### src/rtl/avalon_arb_pkg.sv
// rtl/avalon_arb_pkg.sv - shared types and constants for the round-robin Avalon-MM arbiter
package avalon_arb_pkg;

  typedef enum logic [1:0] {
    ST_IDLE  = 2'd0,
    ST_ISSUE = 2'd1,
    ST_DONE  = 2'd2
  } arb_state_e;

  localparam int ADDR_W_DEFAULT = 24;
  localparam int DATA_W_DEFAULT = 16;
  localparam int BE_W           = 2;
  localparam int WD_CNT_W       = 8;

  // SDRAM occupies the upper half of the address map (addr[23] = 1)
  localparam logic [23:0] SDRAM_BASE = 24'h800000;

endpackage

### src/rtl/avalon_rr_pick.sv
// rtl/avalon_rr_pick.sv - combinational rotate-priority picker (first requester after last_grant)
module avalon_rr_pick #(
  parameter int NUM_REQ = 4,
  parameter int IDX_W   = 2
) (
  input  logic [NUM_REQ-1:0] req_i,
  input  logic [IDX_W-1:0]   last_i,
  output logic               valid_o,
  output logic [IDX_W-1:0]   index_o
);

  // Scan from the farthest candidate back to the nearest so the nearest set bit wins
  always_comb begin
    valid_o = 1'b0;
    index_o = '0;
    for (int i = NUM_REQ; i >= 1; i--) begin
      if (req_i[(int'(last_i) + i) % NUM_REQ]) begin
        valid_o = 1'b1;
        index_o = IDX_W'((int'(last_i) + i) % NUM_REQ);
      end
    end
  end

endmodule

### src/rtl/avalon_rr_arbiter.sv
// rtl/avalon_rr_arbiter.sv - round-robin arbiter sharing one Avalon-MM master port; optional AVALON_ARB_TIMEOUT_EN watchdog
module avalon_rr_arbiter
  import avalon_arb_pkg::*;
#(
  parameter int NUM_REQ        = 4,
  parameter int ADDR_W         = ADDR_W_DEFAULT,
  parameter int DATA_W         = DATA_W_DEFAULT,
  parameter int TIMEOUT_CYCLES = 255
) (
  input  logic                    iCLK,
  input  logic                    iRST,
  input  logic [NUM_REQ-1:0]      iREQ,
  input  logic [NUM_REQ-1:0]      iRD_NWR,
  input  logic [NUM_REQ*ADDR_W-1:0] iADDR,
  input  logic [NUM_REQ*DATA_W-1:0] iDATA,
  input  logic [NUM_REQ*BE_W-1:0] iBE,
  output logic [NUM_REQ-1:0]      oDONE,
  output logic [DATA_W-1:0]       oRDATA,
  output logic                    oERR,
  output logic                    oBUSY,
  output logic [ADDR_W-1:0]       oAddr,
  output logic                    oRead,
  output logic                    oWrite,
  output logic [BE_W-1:0]         oBE,
  output logic [DATA_W-1:0]       oData,
  input  logic                    iWaitRequest,
  input  logic [DATA_W-1:0]       iReadData
);

  localparam int IDX_W = (NUM_REQ > 1) ? $clog2(NUM_REQ) : 1;

  arb_state_e        state_q, state_d;
  logic [IDX_W-1:0]  last_grant_q;
  logic [IDX_W-1:0]  g_q;
  logic [IDX_W-1:0]  pick_idx;
  logic              pick_valid;
  logic              timeout_hit;
  logic [ADDR_W-1:0] addr_q;
  logic [DATA_W-1:0] data_q;
  logic [DATA_W-1:0] rdata_q;
  logic [BE_W-1:0]   be_q;
  logic              rd_q;
  logic              err_q;

  avalon_rr_pick #(
    .NUM_REQ (NUM_REQ),
    .IDX_W   (IDX_W)
  ) u_pick (
    .req_i   (iREQ),
    .last_i  (last_grant_q),
    .valid_o (pick_valid),
    .index_o (pick_idx)
  );

`ifdef AVALON_ARB_TIMEOUT_EN
  logic [WD_CNT_W-1:0] wd_cnt_q;

  // Watchdog: counts stalled ISSUE cycles, cleared whenever not issuing
  always_ff @(posedge iCLK or posedge iRST) begin
    if (iRST) begin
      wd_cnt_q <= '0;
    end else if (state_q != ST_ISSUE) begin
      wd_cnt_q <= '0;
    end else if (iWaitRequest) begin
      wd_cnt_q <= wd_cnt_q + 1'b1;
    end
  end

  assign timeout_hit = (state_q == ST_ISSUE) && iWaitRequest &&
                       (wd_cnt_q == WD_CNT_W'(TIMEOUT_CYCLES - 1));
`else
  assign timeout_hit = 1'b0;
`endif

  // FSM state register
  always_ff @(posedge iCLK or posedge iRST) begin
    if (iRST) state_q <= ST_IDLE;
    else      state_q <= state_d;
  end

  // FSM next state: IDLE -> ISSUE -> DONE -> IDLE
  always_comb begin
    state_d = state_q;
    case (state_q)
      ST_IDLE:  if (pick_valid) state_d = ST_ISSUE;
      ST_ISSUE: if (!iWaitRequest || timeout_hit) state_d = ST_DONE;
      ST_DONE:  state_d = ST_IDLE;
      default:  state_d = ST_IDLE;
    endcase
  end

  // Transaction latches: captured at grant, read data at completion, last grant at DONE
  always_ff @(posedge iCLK or posedge iRST) begin
    if (iRST) begin
      last_grant_q <= IDX_W'(NUM_REQ - 1);
      g_q          <= '0;
      addr_q       <= '0;
      data_q       <= '0;
      be_q         <= '0;
      rd_q         <= 1'b0;
      rdata_q      <= '0;
      err_q        <= 1'b0;
    end else begin
      case (state_q)
        ST_IDLE: begin
          if (pick_valid) begin
            g_q    <= pick_idx;
            addr_q <= iADDR[pick_idx*ADDR_W +: ADDR_W];
            data_q <= iDATA[pick_idx*DATA_W +: DATA_W];
            be_q   <= iBE[pick_idx*BE_W +: BE_W];
            rd_q   <= iRD_NWR[pick_idx];
          end
        end
        ST_ISSUE: begin
          if (timeout_hit) begin
            rdata_q <= '0;
            err_q   <= 1'b1;
          end else if (!iWaitRequest) begin
            rdata_q <= rd_q ? iReadData : '0;
            err_q   <= 1'b0;
          end
        end
        ST_DONE: last_grant_q <= g_q;
        default: ;
      endcase
    end
  end

  // Bus strobes come only from latches and only while issuing; done pulse decoded from grant
  always_comb begin
    oRead  = 1'b0;
    oWrite = 1'b0;
    oAddr  = '0;
    oData  = '0;
    oBE    = '0;
    oDONE  = '0;
    if (state_q == ST_ISSUE) begin
      oRead  = rd_q;
      oWrite = !rd_q;
      oAddr  = addr_q;
      oData  = data_q;
      oBE    = be_q;
    end
    if (state_q == ST_DONE) oDONE[g_q] = 1'b1;
  end

  assign oBUSY  = (state_q != ST_IDLE);
  assign oRDATA = rdata_q;
  assign oERR   = err_q;

endmodule

### config.mk
export PLATFORM = ihp-sg13g2
export DESIGN_NAME = avalon_rr_arbiter
export DESIGN_NICKNAME = d
export VERILOG_FILES = /design/src/rtl/avalon_arb_pkg.sv /design/src/rtl/avalon_rr_pick.sv /design/src/rtl/avalon_rr_arbiter.sv
export SDC_FILE = /design/constraint.sdc
export NUM_CORES = 1
export LEC_CHECK = 0
export BUFFER_PORTS_ARGS = -buffer_cell sg13g2_buf_2
export CAP_MARGIN = 20
export CORE_MARGIN = 24
export CORE_UTILIZATION = 35
export DETAILED_ROUTE_END_ITERATION = 6
export PLACE_DENSITY = 0.55
export SLEW_MARGIN = 10
export SYNTH_ARGS = -nofsm -noshare
export SYNTH_HDL_FRONTEND = slang
export SYNTH_SLANG_ARGS = --single-unit
### constraint.sdc
create_clock -name iCLK -period 2.05 [get_ports iCLK]
set_input_delay 0.1025 -clock iCLK [delete_from_list [all_inputs] [get_ports iCLK]]
set_output_delay 0.1025 -clock iCLK [all_outputs]
set_load 0.05 [all_outputs]
==> results.yml <==
yosys:
  synth_mux_area_frac: 0
  ys_seq_elements: 65
  syn-num-nets: 1108
  ys_types: 25
  synth-seq-area-share: 0.290
  yosys_warnings: 1
  synth_comb_area_leader: "simple AND/OR/NAND/NOR gates"
  synth-xor-area-share: 0
  synth_compound_area_frac: 0.199
  synthSimpleGateAreaFrac: 0.406
  synth_area_um2: 11000
  synthCells: 913
  synth_ff_type: "dfrbpq_1"
  avgSynthCellArea_um2: 12.0
global_routing:
  grt_antenna_before_repair: 0
  track_usage: 0.0982
  grt_overflow: 0
  grt_pass1_wl_mm: 56.6
  grt_max_degree: 17
  grt_pass1_vias: 7972
sta:
  period_needed_ns: 1.76
  rsz0062_at_grt: "false"
  finalMaxSlewViolations: 0
  final_hold_viol_count: 0
  relSlewSlack: 0.819
  fin_worst_skew_ns: 0.00822
  finalSetupViolations: 0
  timing.final.crit_share: 0.857
  worst_slew_pin_slew_ns: 0.454
  fmax_ghz: 0.569
  setup_tns_ns: 0
  drv_fanout: 1
  setup_slack_ns: 0.293
worst_setup_path:
  r2r_cells: 7
  crit_type: "flop to primary output"
  r2r-start: "last_grant_q[0]"
  crit_arrival_ns: 1.65
  slowest_delay_ns: 0.32
  cp_slowest_cell: "nor2b_1"
  cp-endpoint: "oData[13]"
  cp-end-kind: "primary output"
  crit_fanout: 8
  r2r_slack_ns: 0.36
  setup.worst_path.start: "state_q[0]"
  cp_cell_sequence: "nor2b_1 -> buf_2 -> buf_1 -> buf_1 -> and2_1 -> buf_2"
  rr_endpoint: "data_q[10]"
  worstPathRequired_ns: 1.95
  start_kind: "flop"
power_and_ir_drop:
  total_leakage_power_nw: 1070
  p_clk_frac: 0.197
  max-vdd-ir-drop_uv: 16800
  p_int_mw: 5.13
  swShare: 0.402
  powerDensity_nw_per_um2: 582
  power_frac_comb: 0.486
  switchingPower_mw: 3.45
  power.share.sequential: 0.317
routing:
  dr.pass1.iters: 4
  drt-total-wl_mm: 38.0
  viasPerCell: 6.00
  drt_iter0_drc: 384
  drc: 0
  vias: 7669
  drtAntennaViolNets: 0
  post_drt_wl_per_cell_um: 29.7
finish:
  layout_commonest_cell: "buf_2"
  final_cell_mix: "buf_2, o21ai_1, buf_1, nand3_1"
  num-fill-cells: 2003
  drive_gt1_frac: 0.227
  syn_to_final_growth_pct: 34.5
  instances_no_fill: 1279
  antenna_cells: 0
  layout.nets: 1461
clocking:
  cts_buffers: 17
  clock_latency_ns: 0.30
  cts_max_level: 4
  clkTransAtPathRegs_ns: 0.03
  cts_tree: "built"
  cts_sinks: 65
  clock_path_buffers: 2
  ctsRootBufferMaster: "buf_8"
  cts_resized: 0
  cts_setup_buffers: 0
  cts-hold-fix-buffers: 24
placed_design:
  post-place-ws_ns: 0.338
  placed_cells: 1223
  finalWeightedCongestion: 0.575
  portBuffers: 259
  dp_hpwl_mm: 31.8
floorplan:
  chipHeight_um: 225
  ios: 261
  start_util: 0.357
  core_um2: 30700
  tap_cells: 0
  rows: 46
  die-width_um: 225
  dieArea_um2: 50600
worst_hold_path:
  hold_path_depth: 3
  hold_class: "input port to flop"
flow_run:
  drv_cap: 0
outcome:
  violations: "max-fanout violations"
  status: "finished with violations"
-- worst min-delay path by stage --
stage | startpoint | to | slack [ns]
after floorplan | iReadData[0] | oRDATA[0] | 0.21
after global placement | iReadData[8] | oRDATA[8] | 0.27
after detailed placement | iReadData[1] | oRDATA[1] | 0.28
after CTS | iRD_NWR[0] | rd_q | 0.009
after global routing | iADDR[8] | addr_q[8] | 0.01
final | iDATA[7] | data_q[7] | 0.04
-- power by group through the flow --
stage / Clock, mW / Combinational, mW / Sequential (mW)
2_1_floorplan: 0 / 2.82 / 2.84
3_3_place_gp: 0 / 4.11 / 2.73
3_5_place_dp: 0 / 4.14 / 2.74
4_1_cts: 1.72 / 4.18 / 2.72
5_1_grt: 1.78 / 4.59 / 2.76
6_report: 1.69 / 4.18 / 2.72
-- routing by layer --
metal / up-vias / global-route usage / wire (µm)
Metal3: 160 / 0.169 / 18300
Metal4: 2 / 0.00146 / 1130
Metal5: - / 0 / 8
Metal2: 3530 / 0.229 / 18600
Metal1: 3977 / - / -
-- metrics by stage --
step,utilization,instance area (µm²),total power [mW],hold slack (ns)
2_1_floorplan,-,11000,5.65,0.206
3_3_place_gp,0.440,13500,6.84,0.273
3_5_place_dp,0.440,13500,6.88,0.277
4_1_cts,0.480,14700,8.62,0.00901
5_1_grt,0.480,14700,9.13,0.0109
6_report,0.480,14700,8.59,0.0366
-- critical path, delay by kind of cell, from the launching register on --
kind,cells,cell delay [ns]
buffers and inverters,4,0.71
DFF,1,0.18
and+or+nand+nor,2,0.44
-- final cells by class --
class                           count  area (µm²)  share of cell area
Tie cell                            1        7.26            0.000492
Clock buffer                       17         749              0.0508
Inverter                           22         122             0.00824
Multi-Input combinational cell    713        6640               0.450
Timing Repair Buffer              446        3970               0.269
Sequential cell                    65        3180               0.216
Clock inverter                     15        81.6             0.00554
-- sequential cells by signal, indices dropped and copies added, names as in the netlist --
signal and flops:
last_grant_q 2, rd_q 1, g_q 2, be_q 2
oRDATA 16, data_q 16, addr_q 24, state_q 2
-- synth_stat cells, types with 4 or more instances --
library cell	number	area share
or3_1	45	0.052
nand2_1	89	0.059
a21oi_1	44	0.036
nand3_1	102	0.084
and2_1	89	0.074
inv_1	21	0.010
o21ai_1	191	0.16
dfrbpq_1	65	0.29
nand4_1	86	0.085
nor3_1	4	0.0033
buf_2	18	0.015
or2_1	5	0.0041
buf_8	4	0.0086
buf_1	79	0.052
buf_4	10	0.013
nor2b_1	47	0.039
nor2_1	4	0.0026
-- cells by family after synthesis --
kind of cell | after synthesis
compound gates | 239
buf+inv | 134
flops | 65
other cells | 1
simple gates | 474
Note: power is estimated with default switching activity, not from simulation.
